This design was run with modified .lib files in place of the original ASAP7 PDK's. Gate delays, capacitances and power were changed (see the excerpt below), so these are not the results of the original ASAP7. The PDK's .lef, .gds and wire RC files are unchanged.

## src/rtl/traffic_sensor_conditioner.sv

```systemverilog
`default_nettype none
// ============================================================================
// Module   : traffic_sensor_conditioner
// Brief    : Conditions raw loop-detector and push-button inputs for the
//            traffic light controller: synchronizes, counts vehicles per
//            sampling window into density flags, debounces the ped button.
//            Optional macro PED_LATCH_EN latches the pedestrian request in an
//            IDLE/PENDING/SERVING FSM; without it ped_req is a 1-cycle pulse.
// Revision : 1.0 - initial release
// ============================================================================
module traffic_sensor_conditioner #(
    parameter int DEBOUNCE_CYCLES = 4,
    parameter int WINDOW_CYCLES   = 16,
    parameter int HI_THRESH       = 5,
    parameter int LO_THRESH       = 2,
    parameter int CNT_W           = 8
) (
    input  logic clk,
    input  logic reset,
    input  logic ns_veh_pulse,
    input  logic ew_veh_pulse,
    input  logic ped_button,
    input  logic ped_signal,
    output logic ns_density,
    output logic ew_density,
    output logic ped_req
);

    localparam int c_win_w = (WINDOW_CYCLES > 1) ? $clog2(WINDOW_CYCLES) : 1;
    localparam int c_db_w  = (DEBOUNCE_CYCLES > 1) ? $clog2(DEBOUNCE_CYCLES) : 1;
    localparam logic [c_win_w-1:0] c_win_last = c_win_w'(WINDOW_CYCLES - 1);
    localparam logic [c_db_w-1:0]  c_db_last  = c_db_w'(DEBOUNCE_CYCLES - 1);
    localparam logic [CNT_W-1:0]   c_cnt_max  = '1;
    localparam logic [CNT_W-1:0]   c_hi       = CNT_W'(HI_THRESH);
    localparam logic [CNT_W-1:0]   c_lo       = CNT_W'(LO_THRESH);

    logic [c_win_w-1:0] r_win;
    logic               w_win_last;
    logic [1:0]         w_veh_raw;
    logic [1:0]         w_density;

    assign w_win_last = (r_win == c_win_last);
    assign w_veh_raw  = {ew_veh_pulse, ns_veh_pulse};

    // Shared sampling window: counts 0..WINDOW_CYCLES-1 and wraps.
    always_ff @(posedge clk) begin
        if (reset)           r_win <= '0;
        else if (w_win_last) r_win <= '0;
        else                 r_win <= r_win + 1'b1;
    end

    // One identical vehicle channel per direction (0 = NS, 1 = EW).
    for (genvar d = 0; d < 2; d++) begin : g_dir
        logic [1:0]       r_sync;
        logic             r_prev;
        logic [CNT_W-1:0] r_cnt;
        logic             r_dens;
        logic             w_edge;
        logic [CNT_W-1:0] w_cnt_nxt;

        assign w_edge    = r_sync[1] & ~r_prev;
        // Saturating increment; also used as the count judged in the terminal
        // cycle so an edge landing there still counts toward this window.
        assign w_cnt_nxt = (w_edge && (r_cnt != c_cnt_max)) ? r_cnt + 1'b1 : r_cnt;

        // Two-flop synchronizer plus delayed copy for rising-edge detection.
        always_ff @(posedge clk) begin
            if (reset) begin
                r_sync <= '0;
                r_prev <= 1'b0;
            end else begin
                r_sync <= {r_sync[0], w_veh_raw[d]};
                r_prev <= r_sync[1];
            end
        end

        // Vehicle count per window with hysteretic density decision at the end.
        always_ff @(posedge clk) begin
            if (reset) begin
                r_cnt  <= '0;
                r_dens <= 1'b0;
            end else if (w_win_last) begin
                r_cnt <= '0;
                if (w_cnt_nxt >= c_hi)      r_dens <= 1'b1;
                else if (w_cnt_nxt <= c_lo) r_dens <= 1'b0;
            end else begin
                r_cnt <= w_cnt_nxt;
            end
        end

        assign w_density[d] = r_dens;
    end

    assign ns_density = w_density[0];
    assign ew_density = w_density[1];

    logic [1:0]        r_btn_sync;
    logic [c_db_w-1:0] r_db_cnt;
    logic              r_db_level;
    logic              r_db_prev;
    logic              w_press;

    assign w_press = r_db_level & ~r_db_prev;

    // Button synchronizer and debouncer; any return to the current level
    // restarts the stability count.
    always_ff @(posedge clk) begin
        if (reset) begin
            r_btn_sync <= '0;
            r_db_cnt   <= '0;
            r_db_level <= 1'b0;
            r_db_prev  <= 1'b0;
        end else begin
            r_btn_sync <= {r_btn_sync[0], ped_button};
            r_db_prev  <= r_db_level;
            if (r_btn_sync[1] == r_db_level) begin
                r_db_cnt <= '0;
            end else if (r_db_cnt == c_db_last) begin
                r_db_level <= r_btn_sync[1];
                r_db_cnt   <= '0;
            end else begin
                r_db_cnt <= r_db_cnt + 1'b1;
            end
        end
    end

    logic r_ped_req;

`ifdef PED_LATCH_EN
    localparam logic [1:0] c_st_idle    = 2'd0;
    localparam logic [1:0] c_st_pending = 2'd1;
    localparam logic [1:0] c_st_serving = 2'd2;

    logic [1:0] r_ped_state;

    // Request latch: held until the controller shows walk, then wait for walk
    // to end before accepting another press.
    always_ff @(posedge clk) begin
        if (reset) begin
            r_ped_state <= c_st_idle;
            r_ped_req   <= 1'b0;
        end else begin
            case (r_ped_state)
                c_st_idle: begin
                    if (w_press && !ped_signal) begin
                        r_ped_state <= c_st_pending;
                        r_ped_req   <= 1'b1;
                    end
                end
                c_st_pending: begin
                    if (ped_signal) begin
                        r_ped_state <= c_st_serving;
                        r_ped_req   <= 1'b0;
                    end
                end
                c_st_serving: begin
                    if (!ped_signal) r_ped_state <= c_st_idle;
                end
                default: begin
                    r_ped_state <= c_st_idle;
                    r_ped_req   <= 1'b0;
                end
            endcase
        end
    end
`else
    logic w_unused_ped_signal;
    assign w_unused_ped_signal = ped_signal;

    // Plain request: one registered pulse per debounced press.
    always_ff @(posedge clk) begin
        if (reset) r_ped_req <= 1'b0;
        else       r_ped_req <= w_press;
    end
`endif

    assign ped_req = r_ped_req;

endmodule
`default_nettype wire

```

## config.mk

```make
export PLATFORM = asap7
export DESIGN_NAME = traffic_sensor_conditioner
export DESIGN_NICKNAME = d
export VERILOG_FILES = /design/src/rtl/traffic_sensor_conditioner.sv
export SDC_FILE = /design/constraint.sdc
export NUM_CORES = 1
export LEC_CHECK = 0
export ABC_AREA = 0
export ABC_CLOCK_PERIOD_IN_PS = 220
export BC_NLDM_LIB_FILES = /design/modified/asap7sc7p5t_AO_RVT_FF_nldm_211120.lib /design/modified/asap7sc7p5t_INVBUF_RVT_FF_nldm_220122.lib /design/modified/asap7sc7p5t_OA_RVT_FF_nldm_211120.lib /design/modified/asap7sc7p5t_SIMPLE_RVT_FF_nldm_211120.lib /design/modified/asap7sc7p5t_SEQ_RVT_FF_nldm_220123.lib
export BUFFER_PORTS_ARGS = -buffer_cell BUFx2_ASAP7_75t_R
export CELL_PAD_IN_SITES_DETAIL_PLACEMENT = 0
export CELL_PAD_IN_SITES_GLOBAL_PLACEMENT = 1
export CORE_MARGIN = 1
export CORE_UTILIZATION = 45
export CORNER = BC
export CTS_CLUSTER_DIAMETER = 15
export DETAILED_ROUTE_END_ITERATION = 10
export GPL_TIMING_DRIVEN = 1
export PLACE_DENSITY = 0.78
export SYNTH_ARGS = -nofsm -noshare
export SYNTH_HDL_FRONTEND = slang
export SYNTH_SLANG_ARGS = --single-unit
```

## constraint.sdc

```tcl
# times in ps, capacitances in fF
create_clock -name clk -period 220 [get_ports clk]
set_clock_uncertainty 5 [all_clocks]
set_input_delay 66 -clock clk [delete_from_list [all_inputs] [get_ports clk]]
set_output_delay 66 -clock clk [all_outputs]
set_load 2 [all_outputs]
```

## asap7_excerpts/config.mk

```make
# Excerpt of asap7/config.mk
# A value set with ?= is a default, which the design's own settings replace.
export DONT_USE_CELLS          = *x1p*_ASAP7* *xp*_ASAP7*
export DONT_USE_CELLS          += SDF* ICG*
export MIN_ROUTING_LAYER       ?= M2
export MIN_CLK_ROUTING_LAYER   ?= M4
export MAX_ROUTING_LAYER       ?= M7
```

## asap7_excerpts/tech.lef

```lef
# Excerpt of asap7/lef/asap7_tech_1x_201209.lef
LAYER M2
  TYPE ROUTING ;
  DIRECTION HORIZONTAL ;
  WIDTH 0.018 ;
  PITCH 0.045 0.036 ;
END M2
LAYER M3
  TYPE ROUTING ;
  DIRECTION VERTICAL ;
  PITCH 0.036 ;
  WIDTH 0.018 ;
END M3
LAYER M4
  TYPE ROUTING ;
  DIRECTION HORIZONTAL ;
  PITCH 0.048 ;
  WIDTH 0.024 ;
END M4
LAYER M5
  TYPE ROUTING ;
  DIRECTION VERTICAL ;
  PITCH 0.048 ;
  WIDTH 0.024 ;
END M5
LAYER M6
  TYPE ROUTING ;
  DIRECTION HORIZONTAL ;
  PITCH 0.064 ;
  WIDTH 0.032 ;
END M6
LAYER M7
  TYPE ROUTING ;
  DIRECTION VERTICAL ;
  PITCH 0.064 ;
  WIDTH 0.032 ;
  TYPE ROUTING ;
  DIRECTION VERTICAL ;
END M7
# Excerpt of asap7/lef/asap7sc7p5t_28_R_1x_220121a.lef
SITE asap7sc7p5t
  CLASS CORE ;
  SIZE 0.054 BY 0.270 ;
END asap7sc7p5t
```

## asap7_excerpts/setRC.tcl

```tcl
# Excerpt of asap7/setRC.tcl
# kohm/um and fF/um, for estimates until the routed wires are extracted.
set_layer_rc -layer M2 -resistance 4.62311E-02 -capacitance 1.84542E-01
set_layer_rc -layer M3 -resistance 3.63251E-02 -capacitance 1.53955E-01
set_layer_rc -layer M4 -resistance 2.03083E-02 -capacitance 1.89434E-01
set_layer_rc -layer M5 -resistance 1.93005E-02 -capacitance 1.71593E-01
set_layer_rc -layer M6 -resistance 1.18619E-02 -capacitance 1.76146E-01
set_layer_rc -layer M7 -resistance 1.25311E-02 -capacitance 1.47030E-01
set_wire_rc -signal -resistance 3.23151E-02 -capacitance 1.73323E-01
set_wire_rc -clock -resistance 5.13971E-02 -capacitance 1.44549E-01
```

## asap7_excerpts/modified/cells.lib

```liberty
/* modified .lib: these are not the original PDK's values */
/* Excerpt of the modified library that the flow read. It holds, for a selection of cell families,
   the type with the most total area after synthesis (run 1). It also covers part of the worst setup
   path after layout (run 1). Some of that path's arcs have their delay table, with only the index
   points near the path's slews and loads. Where several tables fit an arc's edges, the slowest sets
   its delay; tables that set no delay on this path are left out. Further tables are examples, with
   their first few index points only. Units and nominal conditions, the same in each file, are given
   once. Other cells, attributes and tables are omitted. */
/* /design/modified/asap7sc7p5t_AO_RVT_FF_nldm_211120.lib (modified) */
library (asap7sc7p5t_AO_RVT_FF_nldm_211120) {
  delay_model : table_lookup;
  capacitive_load_unit (1,ff);
  leakage_power_unit : "1pW";
  time_unit : "1ps";
  voltage_unit : "1V";
  nom_voltage : 0.77;
  lu_table_template (delay_template_7x7_x1) {
    variable_1 : input_net_transition;
    variable_2 : total_output_net_capacitance;
  }
  cell (AO21x1_ASAP7_75t_R) {
    area : 0.08748;
    leakage_power () {
      value : 91.8569;
    }
    pin (Y) {
      direction : output;
      function : "(A1 * A2) + (B)";
      timing () {
        related_pin : "A1";
        timing_sense : positive_unate;
        timing_type : combinational;
        cell_rise (delay_template_7x7_x1) {
          index_1 ("5, 10");
          index_2 ("0.72, 1.44, 2.88");
          values ( \
            "13.5361, 16.0332, 20.5059", \
            "14.4999, 17.0011, 21.4678" \
          );
        }
      }
    }
    pin (A1) {
      direction : input;
      capacitance : 0.657208;
      rise_capacitance : 0.657208;
      fall_capacitance : 0.648293;
    }
    pin (A2) {
      direction : input;
      capacitance : 0.672223;
      rise_capacitance : 0.672223;
      fall_capacitance : 0.672041;
    }
    pin (B) {
      direction : input;
      capacitance : 0.672531;
      rise_capacitance : 0.664427;
      fall_capacitance : 0.672531;
    }
  }
}
/* /design/modified/asap7sc7p5t_INVBUF_RVT_FF_nldm_220122.lib (modified) */
library (asap7sc7p5t_INVBUF_RVT_FF_nldm_211120) {
  lu_table_template (delay_template_7x7_x1) {
    variable_1 : input_net_transition;
    variable_2 : total_output_net_capacitance;
  }
  cell (BUFx2_ASAP7_75t_R) {
    area : 0.0729;
    leakage_power () {
      value : 58.2757;
    }
    pin (Y) {
      direction : output;
      function : "A";
    }
    pin (A) {
      direction : input;
      capacitance : 0.450093;
      rise_capacitance : 0.450093;
      fall_capacitance : 0.449831;
    }
  }
  cell (BUFx3_ASAP7_75t_R) {
    area : 0.08748;
    pin (Y) {
      direction : output;
      function : "A";
      timing () {
        related_pin : "A";
        timing_sense : positive_unate;
        timing_type : combinational;
        cell_fall (delay_template_7x7_x1) {
          index_1 ("20, 40, 80, 160");
          index_2 ("1.44, 2.88, 5.76");
          values ( \
            "19.4045, 21.2535, 24.3754", \
            "24.6754, 26.6725, 29.9329", \
            "32.1055, 34.2683, 37.7142", \
            "42.2791, 44.672, 48.4687" \
          );
        }
      }
    }
    pin (A) {
      direction : input;
      capacitance : 0.54094;
      rise_capacitance : 0.540825;
      fall_capacitance : 0.54094;
    }
  }
  cell (INVx1_ASAP7_75t_R) {
    area : 0.04374;
    leakage_power () {
      value : 31.3116;
    }
    pin (Y) {
      direction : output;
      function : "!A";
      timing () {
        related_pin : "A";
        timing_sense : negative_unate;
        timing_type : combinational;
        cell_rise (delay_template_7x7_x1) {
          index_1 ("5, 10");
          index_2 ("0.72, 1.44");
          values ( \
            "4.11845, 5.68443", \
            "5.29046, 7.01793" \
          );
        }
      }
    }
    pin (A) {
      direction : input;
      capacitance : 0.622182;
      rise_capacitance : 0.622147;
      fall_capacitance : 0.622182;
    }
  }
}
/* /design/modified/asap7sc7p5t_OA_RVT_FF_nldm_211120.lib (modified) */
library (asap7sc7p5t_OA_RVT_FF_nldm_211120) {
  lu_table_template (delay_template_7x7_x1) {
    variable_1 : input_net_transition;
    variable_2 : total_output_net_capacitance;
  }
  cell (OA211x2_ASAP7_75t_R) {
    area : 0.11664;
    leakage_power () {
      value : 140.634;
    }
    pin (Y) {
      direction : output;
      function : "(A1 * B * C) + (A2 * B * C)";
      timing () {
        related_pin : "C";
        timing_sense : positive_unate;
        timing_type : combinational;
        when : "(A1 * A2 * B)";
        cell_fall (delay_template_7x7_x1) {
          index_1 ("10, 20, 40");
          index_2 ("1.44, 2.88");
          values ( \
            "23.7966, 26.2183", \
            "26.5196, 28.9453", \
            "32.4082, 34.8356" \
          );
        }
      }
    }
    pin (A1) {
      direction : input;
      capacitance : 0.481638;
      rise_capacitance : 0.477609;
      fall_capacitance : 0.481638;
    }
    pin (A2) {
      direction : input;
      capacitance : 0.507673;
      rise_capacitance : 0.50736;
      fall_capacitance : 0.507673;
    }
    pin (B) {
      direction : input;
      capacitance : 0.388945;
      rise_capacitance : 0.388945;
      fall_capacitance : 0.382959;
    }
    pin (C) {
      direction : input;
      capacitance : 0.398062;
      rise_capacitance : 0.398062;
      fall_capacitance : 0.390836;
    }
  }
}
/* /design/modified/asap7sc7p5t_SIMPLE_RVT_FF_nldm_211120.lib (modified) */
library (asap7sc7p5t_SIMPLE_RVT_FF_nldm_250407) {
  lu_table_template (delay_template_7x7) {
    variable_1 : input_net_transition;
    variable_2 : total_output_net_capacitance;
  }
  power_lut_template (power_template_7x7) {
    variable_1 : input_transition_time;
    variable_2 : total_output_net_capacitance;
  }
  cell (AND2x2_ASAP7_75t_R) {
    area : 0.08748;
    cell_leakage_power : 86.82;
    leakage_power () {
      value : 86.82;
    }
    pin (Y) {
      direction : output;
      function : "(A * B)";
      timing () {
        related_pin : "A";
        timing_sense : positive_unate;
        timing_type : combinational;
        cell_rise (delay_template_7x7) {
          index_1 ("5, 10");
          index_2 ("1.44, 2.88, 5.76");
          values ( \
            "10.1153, 11.8473, 14.8351", \
            "10.7904, 12.5208, 15.5046" \
          );
        }
      }
      internal_power () {
        related_pin : "B";
        rise_power (power_template_7x7) {
          index_1 ("5, 10, 20");
          index_2 ("1.44, 2.88");
          values ( \
            "0.692969, 0.71611", \
            "0.68249, 0.702718", \
            "0.669304, 0.681815" \
          );
        }
      }
    }
    pin (A) {
      direction : input;
      capacitance : 0.667322;
      rise_capacitance : 0.667322;
      fall_capacitance : 0.653998;
    }
    pin (B) {
      direction : input;
      capacitance : 0.680873;
      rise_capacitance : 0.679844;
      fall_capacitance : 0.680873;
    }
  }
  cell (NAND2x1_ASAP7_75t_R) {
    area : 0.08748;
    cell_leakage_power : 65.7205;
    leakage_power () {
      value : 65.7205;
    }
    pin (Y) {
      direction : output;
      function : "(!A) + (!B)";
      timing () {
        related_pin : "A";
        timing_sense : negative_unate;
        timing_type : combinational;
        cell_rise (delay_template_7x7) {
          index_1 ("5, 10, 20");
          index_2 ("0.72, 1.44, 2.88");
          values ( \
            "6.1264, 7.70819, 10.7829", \
            "7.42124, 9.01248, 12.1082", \
            "9.7125, 11.6058, 14.8236" \
          );
        }
      }
    }
    pin (A) {
      direction : input;
      capacitance : 1.02503;
      rise_capacitance : 1.02503;
      fall_capacitance : 0.993044;
    }
    pin (B) {
      direction : input;
      capacitance : 1.02652;
      rise_capacitance : 1.02499;
      fall_capacitance : 1.02652;
    }
  }
  cell (NOR2x1_ASAP7_75t_R) {
    area : 0.08748;
    cell_leakage_power : 29.8174;
    leakage_power () {
      value : 29.8174;
    }
    pin (Y) {
      direction : output;
      function : "(!A * !B)";
      timing () {
        related_pin : "B";
        timing_sense : negative_unate;
        timing_type : combinational;
        cell_rise (delay_template_7x7) {
          index_1 ("20, 40, 80");
          index_2 ("2.88, 5.76, 11.52");
          values ( \
            "19.151, 27.9183, 45.2259", \
            "24.4964, 35.2054, 52.7856", \
            "31.6222, 45.6797, 67.32" \
          );
        }
      }
      internal_power () {
        related_pin : "B";
        rise_power (power_template_7x7) {
          index_1 ("5, 10");
          index_2 ("0.72, 1.44");
          values ( \
            "0.932443, 0.953992", \
            "0.908485, 0.926355" \
          );
        }
      }
    }
    pin (A) {
      direction : input;
      capacitance : 1.03497;
      rise_capacitance : 1.00011;
      fall_capacitance : 1.03497;
    }
    pin (B) {
      direction : input;
      capacitance : 1.04898;
      rise_capacitance : 1.04898;
      fall_capacitance : 1.04712;
    }
  }
  cell (OR3x1_ASAP7_75t_R) {
    area : 0.08748;
    cell_leakage_power : 59.7015;
    leakage_power () {
      value : 59.7015;
    }
    pin (Y) {
      direction : output;
      function : "(A) + (B) + (C)";
      timing () {
        related_pin : "A";
        timing_sense : positive_unate;
        timing_type : combinational;
        cell_fall (delay_template_7x7) {
          index_1 ("20, 40");
          index_2 ("1.44, 2.88, 5.76");
          values ( \
            "20.9369, 24.5578, 30.8422", \
            "24.7966, 28.5107, 34.9224" \
          );
        }
      }
    }
    pin (A) {
      direction : input;
      capacitance : 0.699454;
      rise_capacitance : 0.699454;
      fall_capacitance : 0.69814;
    }
    pin (B) {
      direction : input;
      capacitance : 0.65611;
      rise_capacitance : 0.643562;
      fall_capacitance : 0.65611;
    }
    pin (C) {
      direction : input;
      capacitance : 0.691507;
      rise_capacitance : 0.677484;
      fall_capacitance : 0.691507;
    }
  }
  cell (XOR2x2_ASAP7_75t_R) {
    area : 0.16038;
    cell_leakage_power : 104.095;
    leakage_power () {
      value : 104.095;
    }
    pin (Y) {
      direction : output;
      function : "(A * !B) + (!A * B)";
      timing () {
        related_pin : "A";
        timing_sense : non_unate;
        timing_type : combinational;
        cell_rise (delay_template_7x7) {
          index_1 ("5, 10");
          index_2 ("1.44, 2.88, 5.76");
          values ( \
            "19.2461, 21.4001, 25.0668", \
            "20.4687, 22.6261, 26.2921" \
          );
        }
      }
    }
    pin (A) {
      direction : input;
      capacitance : 0.776744;
      rise_capacitance : 0.716601;
      fall_capacitance : 0.776744;
    }
    pin (B) {
      direction : input;
      capacitance : 0.843757;
      rise_capacitance : 0.843757;
      fall_capacitance : 0.838656;
    }
  }
}
/* /design/modified/asap7sc7p5t_SEQ_RVT_FF_nldm_220123.lib (modified) */
library (asap7sc7p5t_SEQ_RVT_FF_nldm_220123) {
  lu_table_template (delay_template_7x7) {
    variable_1 : input_net_transition;
    variable_2 : total_output_net_capacitance;
  }
  power_lut_template (passive_power_template_7x1) {
    variable_1 : input_transition_time;
  }
  cell (DFFHQNx1_ASAP7_75t_R) {
    area : 0.2916;
    leakage_power () {
      value : 103.982;
    }
    pin (QN) {
      direction : output;
      function : "IQN";
      timing () {
        related_pin : "CLK";
        timing_sense : non_unate;
        timing_type : rising_edge;
        cell_fall (delay_template_7x7) {
          index_1 ("20, 40, 80");
          index_2 ("1.44, 2.88, 5.76");
          values ( \
            "27.6228, 31.6054, 37.7201", \
            "30.3285, 34.3101, 40.4247", \
            "33.8985, 37.8779, 43.9979" \
          );
        }
      }
    }
    pin (CLK) {
      direction : input;
      capacitance : 0.53767;
      rise_capacitance : 0.532972;
      fall_capacitance : 0.53767;
      internal_power () {
        when : "(!D * !QN)";
        fall_power (passive_power_template_7x1) {
          index_1 ("5, 10");
          values ( \
            "0.861327, 0.854374" \
          );
        }
      }
    }
    pin (D) {
      direction : input;
      capacitance : 0.639991;
      rise_capacitance : 0.639991;
      fall_capacitance : 0.637834;
    }
    ff (IQN,IQNN) {
      clocked_on : "CLK";
      next_state : "!D";
    }
  }
}
```

The following results are with the modified .lib, not the original.
## Yosys cells after proc, flatten, opt, wreduce, memory -nomap -nowiden

Index checks and enable logic that the tools add are counted.

| cells by class | value |
|---|---|
| add/subtract/negate cells | 4 |
| $lt $le $gt $ge | 4 |
| equal/unequal tests | 5 |
| mux-type cells | 6 |
| bitwise operators | 7 |
| reduce and logical (&&, ||, !) cells | 9 |

Operators by type and width:

| operator | number |
|---|---|
| $add 8x1->8 const B | 2 |
| $ge 8x3->1 const B | 2 |
| $le 8x2->1 const B | 2 |
| $mux 8 | 2 |
| $ne 8x8->1 const B | 2 |
| $reduce_and 2->1 | 3 |
| $add 4x1->4 const B | 1 |
| $eq 4x4->1 const B | 1 |
| $mux 1 | 4 |
| $not 1->1 | 4 |
| $reduce_bool 2->1 | 2 |
| $and 1x1->1 | 3 |
| $reduce_or 3->1 | 1 |
| $add 2x1->2 const B | 1 |
| $eq 2x2->1 const B | 1 |
| $logic_and 1x1->1 | 2 |
| $reduce_or 2->1 | 1 |
| $eq 1x1->1 | 1 |

| word-level totals | value |
|---|---|
| flip-flop bits (word level) | 35 |
| input bits | 6 |
| logic and storage cells | 49 |

## Logic depth before layout (Yosys ltp)

Gate-level depths: netlist (run 1).

| depth | value |
|---|---|
| depth after elaboration | 7 |
| depth in mapped cells | 6 |

## Worst setup path before layout (run 1)

Ideal clock, no wire load.

| path | value |
|---|---|
| kind | reg2reg |
| start | reg g_dir[0].r_cnt[0] |
| end | reg g_dir[0].r_dens, in the netlist ns_density |
| setup time | 10.3 ps |
| arrival | 137.3 ps |
| required time | 204.7 ps |
| setup slack | 67.5 ps |
| stages on the path, launching flop included | 7 |
| path buffers | 1 |
| clock period less this slack | 152.5 ps |
| cells stage by stage | DFFHQNx1 BUFx6f OR4x2 OA211x2 AO32x1 OA21x2 OAI22x1 |

| on the way | value |
|---|---|
| longest elaborated chain between the ends | 6 |
| elaborated cells on any way between the ends | 9 |
| those cells by class | 1 x add/sub; 2 x order compare; 1 x eq/ne; 2 x mux; 3 x reduce/logical |

Ends and longest elaborated chain:

| item | line | text |
|---|---|---|
| from (decl) | 56 | `logic [CNT_W-1:0] r_cnt;` |
| from (signal assigned) | 87 | `r_cnt <= w_cnt_nxt;` |
| parallel branches: the longest is 2 deep, another holds $add 8x1->8 | -- |  |
| $mux 8 (*) | 64 | `assign w_cnt_nxt = (w_edge && (r_cnt != c_cnt_max)) ? r_cnt + 1'b1 : r_cnt;` |
| $ge 8x3->1 or $le 8x2->1 (tied branches) | 84, 85 |  |
| $reduce_bool 2->1 (no source line) | -- |  |
| $reduce_and 2->1 (no source line) | -- |  |
| to (signal assigned) | 81 | `r_dens <= 1'b0;` |
| to (signal assigned) | 84 | `if (w_cnt_nxt >= c_hi) r_dens <= 1'b1;` |
| to (signal assigned) | 85 | `else if (w_cnt_nxt <= c_lo) r_dens <= 1'b0;` |
| to (decl) | 57 | `logic r_dens;` |

Every way passes the cells marked *.
A chain may end at the register's enable or synchronous reset.

## Worst setup path in the final report (run 1)

| path | value |
|---|---|
| start | reg r_win[0] |
| end | reg g_dir[0].r_cnt[3] |

| on the way | value |
|---|---|
| longest elaborated chain between the ends | 2 |

Ends and longest elaborated chain:

| item | line | text |
|---|---|---|
| from (decl) | 37 | `logic [c_win_w-1:0] r_win;` |
| from (signal assigned) | 49 | `else r_win <= r_win + 1'b1;` |
| $eq 4x4->1 | 42 | `assign w_win_last = (r_win == c_win_last);` |
| $reduce_or 2->1 (no source line) | -- |  |

No other way between the ends.

## Use of the excerpt's cells after synthesis (run 1)

Instances and area:

| library cell | number | area (um^2) |
|---|---|---|
| DFFHQNx1 | 35 | 10.206 |
| AND2x2 | 14 | 1.225 |
| NOR2x1 | 11 | 0.962 |
| INVx1 | 19 | 0.831 |
| XOR2x2 | 5 | 0.802 |
| OA211x2 | 6 | 0.700 |
| OR3x1 | 8 | 0.700 |
| NAND2x1 | 6 | 0.525 |
| BUFx2 | 5 | 0.364 |
| AO21x1 | 2 | 0.175 |
| BUFx3 | 2 | 0.175 |
| other types (17) | 47 | 5.453 |
| all cells | 160 | 22.118 |

## Cell delays on the worst setup path of the routed design (run 1)

Loads are pin plus wire capacitance. Wire resistance can move a delay away from a plain table lookup.

| launch | value |
|---|---|
| kind | reg2reg |
| clock arrival at the launching flip-flop | 41.2 ps |

Arc by arc:

| library cell | timing arc | edge in and out | wire delay to the input (ps) | input transition (ps) | output load (fF) | cell delay (ps) | arrival at the output (ps) |
|---|---|---|---|---|---|---|---|
| DFFHQNx1 | CLK -> QN | rise -> fall | 0.0 | 26.0 | 3.75 | 34.1 | 75.3 |
| OR3x1 | A -> Y | fall -> fall | 0.3 | 20.7 | 3.75 | 26.4 | 102.0 |
| NOR2x1 | B -> Y | fall -> rise | 0.5 | 20.7 | 3.18 | 20.2 | 122.7 |
| NOR2x1 | B -> Y | rise -> fall | 0.2 | 28.2 | 6.29 | 30.4 | 153.2 |
| BUFx3 | A -> Y | fall -> fall | 0.3 | 43.8 | 4.79 | 29.3 | 182.8 |
| OA211x2 | C -> Y | fall -> fall | 0.4 | 15.1 | 0.96 | 24.4 | 207.6 |

| end of the path | value |
|---|---|
| arrival | 207.6 ps |
| required time | 256.4 ps |
| setup slack | 48.7 ps |

The following results are with the modified .lib, not the original.
==> metrics.md, run 1 <==
| Metric | Value |
|---|---|
| Status | `completed` |
| Initial DRC Count | `29` |
| CTS tree | `done` |
| Setup TNS | `0 ps` |
| Global route total overflow | `0` |
| Residual DRC | `0` |
| Storage cell area | `10.2 sq um` |
| Clock sink count | `35` |
| Critical-path top delay cell | `DFFHQNx1` |
| Full die area | `81.2 sq um` |
| Leakage Power | `11.9 nW` |
| Final Cell Area | `24.2 sq um` |
| Global-route wire length before repair | `511 microns` |
| Layout cell share with drive strength beyond 1 | `32.1%` |
| Xor and xnor fraction of the mapped netlist area | `5.80%` |
| Syn. warnings | `1` |
| PortBufs | `7` |
| Peak supply drop | `0.00434 V` |
| Row count | `25` |
| WL final | `287 microns` |
| Clock transition at path regs | `26 ps` |
| DIE WIDTH | `9.01 microns` |
| Register area share after synthesis | `46.1%` |
| Hold buffer count at cts | `0` |
| Post-synth top flop | `DFFHQNx1` |
| Post-synthesis adder-cell area fraction | `0%` |
| Drt wl/cell | `1.32 microns` |
| Avg Cell Area, Syn | `0.138 sq um` |
| Critical path endpoint category | `flip-flop` |
| Clock Path Buffers | `2` |
| Number of global-route vias before repair | `1261` |
| Hold Crit Class | `reg -> reg` |
| GRT Total Usage | `5.00%` |
| Post-DP HPWL | `219 microns` |
| Max-Cap Viols | `0` |
| Largest family of logic cells by synthesized area | `simple AND/OR/NAND/NOR gates` |
| Core area | `47.0 sq um` |
| Crit-path cells | `OR3x1 -> NOR2x1 -> NOR2x1 -> BUFx3 -> OA211x2` |
| Layout net count | `174` |
| Post-Synthesis Cells | `160` |
| Multi-input gate area | `10.4 sq um` |
| Post-Synthesis Cell Area | `22.1 sq um` |
| Slew of the pin with the lowest slew margin | `50.2 ps` |
| Antenna Diode Count | `0` |
| Endpoints failing setup | `0` |
| Htree depth | `2` |
| Fin crit period | `171 ps` |
| Post-DP Area | `23.6 sq um` |
| Starting Density | `47.0%` |
| Synth-to-layout area growth | `9.62%` |
| Finished Core Util | `51.6%` |
| Clock latency on the worst-skew pair | `42 ps` |
| TritonCTS Buffers | `5` |
| CTS-repair resized insts | `0` |
| Compound-Gate Fraction of Synth Area | `11.9%` |
| Power Density | `19900 nW/um^2` |
| Simple-gate area share of the yosys netlist | `29.3%` |
| Slew HR | `84.3%` |
| Final Max Slew Viols | `0` |
| Startpoint Class | `flip-flop` |
| Async S/R FF share, synth | `0%` |
| #FFs+latches synth | `35` |
| Largest net degree at the start of global routing | `12` |
| Buf+Inv Stages, Crit Path | `1` |
| GP Congestion | `0.483` |
| Max FO, Critical Path | `7` |
| Final hold slack | `19.9 ps` |
| DR pass1 iterations | `4` |
| Slowest stage delay, CP | `34 ps` |
| Post-CTS setup buffers | `0` |
| Io pins | `9` |
| Final Cycle Share | `77.9%` |
| Yosys cell types | `28` |
| Filler cells | `244` |
| Syn_nets | `166` |
| Crit path DAT | `208 ps` |
| Post-DRT Antenna Nets | `0` |
| CTS root buffer | `BUFx2` |
| Setup CP Type | `reg -> reg` |
| Peak Freq | `5840 MHz` |
| Cell family with most CP delay | `simple AND/OR/NAND/NOR gates` |
| Via density | `5.76` |
| Cell repeated most along the worst path | `NOR2x1` |
| Vias | `1256` |
| RSZ-0062 raised after global routing | `false` |
| Die Ht | `9.01 microns` |
| Final Hold Viols | `0` |
| Critical Path RT | `256 ps` |
[placed cells by master (no fill, tap or decap), types with 3 or more instances in the layout]
master / instances
NOR2x1: 11
OR4x1: 4
XOR2x2: 5
OAI21x1: 4
AND4x1: 4
BUFx2: 12
OA211x2: 6
OR3x1: 8
NOR3x1: 5
XNOR2x2: 3
AND2x2: 14
AND3x1: 9
INVx1: 19
OA21x2: 6
DFFHQNx1: 35
NAND2x1: 6
[cell usage after synthesis (2+ instances only)]
cell	n	area (sq um)
AND3x1	9	0.787
DFFHQNx1	35	10.2
AO21x1	2	0.175
INVx1	19	0.831
OR4x1	4	0.408
OA211x2	6	0.700
OAI22x1	2	0.292
OAI21x1	4	0.467
XNOR2x2	3	0.481
AND2x2	14	1.22
OR2x2	2	0.175
NOR2x1	11	0.962
OA21x2	6	0.612
AND4x1	4	0.408
NOR3x1	5	0.802
NAND2x1	6	0.525
BUFx2	5	0.365
BUFx3	2	0.175
XOR2x2	5	0.802
OR3x1	8	0.700
[state kept, by name, summed over array words and instances (netlist names), 2 cells and up]
| register | cells |
|---|---|
| g_dir.r_sync | 4 |
| g_dir.r_cnt | 16 |
| g_dir.r_prev | 2 |
| r_db_cnt | 2 |
| r_btn_sync | 2 |
| r_win | 4 |
[cell type report]
cell class	instances	area share, %
well taps	50	6.01
clock inverters	1	0.301
clock buffers	6	2.47
multi-input cells	98	42.9
repair buffers	9	2.83
inverters	19	3.43
flip-flops and latches	35	42.1
[worst paths after layout]
kind | startpoint | endpoint | slack [ps] | depth (start not counted)
max | r_win[0] | g_dir[0].r_cnt[3] | 49 | 5
min | r_db_prev | ped_req | 20 | 1
max reg2reg | r_win[0] | g_dir[0].r_cnt[3] | 49 | 5
min reg2reg | r_db_prev | ped_req | 20 | 1
[routing by layer]
layer	routed length (microns)	up-vias	GRT usage, %
M7	0	-	0
M6	0	0	0
M5	6	0	1.80
M4	18	9	2.24
M3	140	40	10.2
M2	122	659	10.1
M1	-	548	-
[power by group]
part           internal [mW]  leakage, nW  switching [mW]
Clock                 0.0825        0.346          0.0780
Combinational         0.0163         7.63          0.0117
Sequential             0.288         3.96         0.00540
[stage by stage]
stage	instances	power, mW	worst slack (ps)
5_1_grt	218	0.492	41.3
4_1_cts	218	0.485	48.5
3_5_place_dp	211	0.332	46.9
6_report	218	0.482	48.7
2_1_floorplan	160	0.330	67.5
3_3_place_gp	211	0.332	48.7
[logic make-up after synthesis]
| family | Yosys count |
|---|---|
| buffers and inverters | 27 |
| DFF | 35 |
| xor gates and xnor gates | 8 |
| and+or+nand+nor | 67 |
| AOI/OAI and AO/OA | 23 |
Note: power is estimated with default switching activity, not from simulation.
==> run 2: changes to the inputs <==
==> config.mk (replaced) <==
export PLATFORM = asap7
export DESIGN_NAME = traffic_sensor_conditioner
export DESIGN_NICKNAME = d
export VERILOG_FILES = /design/src/rtl/traffic_sensor_conditioner.sv
export SDC_FILE = /design/constraint.sdc
export NUM_CORES = 1
export LEC_CHECK = 0
export ABC_AREA = 1
export ABC_CLOCK_PERIOD_IN_PS = 150
export BC_NLDM_LIB_FILES = /design/modified/asap7sc7p5t_AO_RVT_FF_nldm_211120.lib /design/modified/asap7sc7p5t_INVBUF_RVT_FF_nldm_220122.lib /design/modified/asap7sc7p5t_OA_RVT_FF_nldm_211120.lib /design/modified/asap7sc7p5t_SIMPLE_RVT_FF_nldm_211120.lib /design/modified/asap7sc7p5t_SEQ_RVT_FF_nldm_220123.lib
export BUFFER_PORTS_ARGS = -buffer_cell BUFx2_ASAP7_75t_R
export CELL_PAD_IN_SITES_DETAIL_PLACEMENT = 0
export CELL_PAD_IN_SITES_GLOBAL_PLACEMENT = 1
export CORE_MARGIN = 1
export CORE_UTILIZATION = 43
export CORNER = BC
export CTS_CLUSTER_DIAMETER = 15
export DETAILED_ROUTE_END_ITERATION = 10
export GPL_TIMING_DRIVEN = 1
export PLACE_DENSITY = 0.79
export SYNTH_ARGS = -nofsm -noshare
export SYNTH_HDL_FRONTEND = slang
export SYNTH_SLANG_ARGS = --single-unit
==> constraint.sdc (replaced) <==
# times in ps, capacitances in fF
create_clock -name clk -period 150 [get_ports clk]
set_clock_uncertainty 5 [all_clocks]
set_input_delay 45 -clock clk [delete_from_list [all_inputs] [get_ports clk]]
set_output_delay 45 -clock clk [all_outputs]
set_load 2 [all_outputs]
The following results are with the modified .lib, not the original.
==> metrics.md, run 2 <==
| Metric | Value |
|---|---|
| # placed instances | `295 (+40%)` |
| Clock transition at path regs | `30 ps (+4 ps)` |
| Global route total overflow | `0 (unchanged)` |
| Vias | `1611 (+28%)` |
| Critical-path top delay cell | `DFFHQNx1` |
| Startpoint Class | `flip-flop` |
| Filler cells | `314 (+29%)` |
| Leading cell type in the layout, fill and taps excluded | `INVx1` |
| Die Ht | `9.76 microns (+8.3%)` |
| Antenna Diode Count | `0 (unchanged)` |
| Max FFs per register | `16 (unchanged)` |
| Post-DP Area | `30.0 sq um (+27%)` |
| CP Depth | `10 (+5)` |
| Peak supply drop | `0.00521 V (+20%)` |
| Post-synth top area cell | `DFFHQNx1` |
| Htree depth | `2 (unchanged)` |
| Async S/R FF share, synth | `0% (unchanged)` |
| Max-Cap Viols | `0 (unchanged)` |
| Final Cell Area | `31.3 sq um (+29%)` |
| Avg Cell Area, Syn | `0.124 sq um (-10%)` |
| Power Density | `22900 nW/um^2 (+15%)` |
| Final Hold Viols | `0 (unchanged)` |
| Number of global-route vias before repair | `1504 (+19%)` |
| Top cells by count, synth | `38 x INVx1, 35 x DFFHQNx1, 34 x NAND2x1` |
| Hold buffer count at cts | `0 (unchanged)` |
| Layout cell share with drive strength beyond 1 | `36.0% (+3.8 points)` |
| Post-Synthesis Cell Area | `25.9 sq um (+17%)` |
| Endpoints failing setup | `0 (unchanged)` |
| Storage cell area | `10.2 sq um (+0.14%)` |
| CTS tree | `done` |
| Setup CP Type | `reg -> reg` |
| Registers with the most flip-flops | `g_dir.r_cnt: 16 flops, g_dir.r_sync: 4 flops, r_win: 4 flops` |
| Yosys cell types | `24 (-14%)` |
| #FFs+latches synth | `35 (unchanged)` |
| Final Max Slew Viols | `0 (unchanged)` |
| Yosys top cell area share | `39.4% (-6.7 points)` |
| Final Non-Filler Cells | `309 (+42%)` |
| Fin crit period | `146 ps (-25.5 ps)` |
| Top-count cell post-synth | `INVx1` |
| Synth-to-layout area growth | `21.1%` |
| Top cells by area, synth | `DFFHQNx1 39%, NAND2x1 11%, OAI21x1 8.6%` |
| Peak Freq | `6860 MHz (+17%)` |
| Setup TNS | `0 ps (unchanged)` |
| Leakage Power | `17.7 nW (+49%)` |
| Max FO, Critical Path | `6 (-1)` |
| Via density | `5.21 (-9.5%)` |
| TritonCTS Buffers | `5 (unchanged)` |
| Hold Crit Class | `in -> reg` |
| Status | `completed` |
| Row count | `28 (+12%)` |
| DR pass1 iterations | `3 (-1)` |
| GRT Total Usage | `4.89% (-0.11 points)` |
| Leading cell types in the layout, fill and taps excluded | `36 x INVx1, 35 x BUFx3, 34 x NAND2x1, 34 x DFFHQNx1, 20 x OAI21x1` |
| Crit-path cells | `NOR2x1 -> NAND2x1 -> OAI21x1 -> INVx1 -> NAND2x1 -> NAND2x1 -> AND2x2 -> NAND2x1 -> OAI21x1 -> AOI21x1` |
| Core area | `58.4 sq um (+24%)` |
| Slew HR | `87.7% (+3.4 points)` |
| PortBufs | `7 (unchanged)` |
| Largest net degree at the start of global routing | `14 (+2)` |
| Reg2Reg Setup Slack | `4 ps (-45 ps)` |
| Layout net count | `258 (+48%)` |
| Io pins | `9 (unchanged)` |
| Finished Core Util | `53.7% (+2.1 points)` |
| Cell family with most CP delay | `simple AND/OR/NAND/NOR gates` |
| Syn_nets | `214 (+29%)` |
| CTS root buffer | `BUFx2` |
| RSZ-0062 raised after global routing | `true` |
| Post-Synthesis Cells | `208 (+30%)` |
| GP Congestion | `0.521 (+7.7%)` |
| WL final | `344 microns (+20%)` |
| Crit path DAT | `176 ps (-32 ps)` |
| Clock Path Buffers | `2 (unchanged)` |
| Initial DRC Count | `9 (-69%)` |
| Buf+Inv Stages, Crit Path | `1 (unchanged)` |
| Global-route wire length before repair | `609 microns (+19%)` |
| Drt wl/cell | `1.11 microns (-15%)` |
| Slew of the pin with the lowest slew margin | `39.4 ps (-10.8 ps)` |
| Register area share after synthesis | `39.4% (-6.7 points)` |
| Final Cycle Share | `97.2% (+19 points)` |
| WHS Path Cells | `2 (+1)` |
| Cells on worst reg2reg path | `10 (+5)` |
| Clock latency on the worst-skew pair | `43 ps (+2 ps)` |
| Multi-input gate area | `13.7 sq um (+32%)` |
| Starting Density | `44.3% (-2.7 points)` |
| Post-synth top flop | `DFFHQNx1` |
| DIE WIDTH | `9.76 microns (+8.3%)` |
| Residual DRC | `0 (unchanged)` |
| Slowest stage delay, CP | `32 ps (-3 ps)` |
| Post-DP HPWL | `270 microns (+24%)` |
| Critical path endpoint category | `flip-flop` |
| Clock sink count | `35 (unchanged)` |
| Full die area | `95.2 sq um (+17%)` |
| Post-DRT Antenna Nets | `0 (unchanged)` |
| Critical Path RT | `180 ps (-76 ps)` |
| Syn. warnings | `1 (unchanged)` |
| Reg with most FFs | `g_dir.r_cnt` |
| Cell repeated most along the worst path | `NAND2x1` |
## run 2: cell count changes after synthesis, moves of 4 or more
| cell | delta |
|---|---|
| OAI21x1 | +15 |
| AND3x1 | +4 |
| NAND2x1 | +28 |
| NOR2x1 | +4 |
| NOR3x1 | -5 |
| AND4x1 | -4 |
| BUFx2 | -5 |
| INVx1 | +19 |
| NAND3x1 | +4 |
| OR3x1 | -8 |
## run 2: cells by family (layout without fill, tap and decap cells)
group	count (synthesis)	count (layout)	synth area share (%)
compound gates	30	31	13.4
xor+xnor	8	8	5.01
buf+inv	42	86	8.34
flops	35	35	39.4
simple gates	93	93	33.9
## run 2: power by group
part           internal [mW]  switching, mW  total, mW
clock                 0.0884          0.127      0.215
combinational         0.0390         0.0321     0.0711
sequential             0.424        0.00785      0.432
## run 2: layout make-up
type                            instances  share of cell area (%)
Timing Repair Buffer                   39                    10.7
Clock inverter                          2                   0.558
Tap cell                               56                    5.21
Sequential cell                        35                    32.6
Clock buffer                            6                    1.44
Multi-Input combinational cell        132                    43.9
Inverter                               39                    5.63
## run 2: per-stage QoR
step | hold slack (ps) | setup slack, ps | power (mW)
2_1_floorplan | 17.9 | 1.42 | 0.506
3_3_place_gp | 19.0 | -5.38 | 0.515
3_5_place_dp | 18.8 | -7.11 | 0.515
4_1_cts | 5.47 | 0.755 | 0.720
5_1_grt | 3.75 | -3.19 | 0.738
6_report | 7.45 | 4.20 | 0.718
## run 2: what timing repair did
| action | in CTS | in global routing |
|---|---|---|
| resized for setup | 0 | 6 |
| gates cloned | 1 | 0 |
| pin swaps | 1 | 11 |
| setup buffers | 0 | 5 |
| endpoints found under the setup margin | 1 | 4 |
## run 2: layer usage
metal  vias up  wire [microns]  GRT usage [%]
M7           -               0              0
M2         843             152           11.4
M6           0               0              0
M3          35             161           9.00
M4           8              24           2.11
M1         725               -              -
M5           0               6           1.32
## run 2: final timing paths
path / startpoint / endpoint
worst min-delay path: ns_veh_pulse / g_dir[0].r_sync[0]
worst max-delay path: g_dir[0].r_cnt[2] / ns_density
worst min register to register: r_db_prev / ped_req
worst max register to register: g_dir[0].r_cnt[2] / ns_density
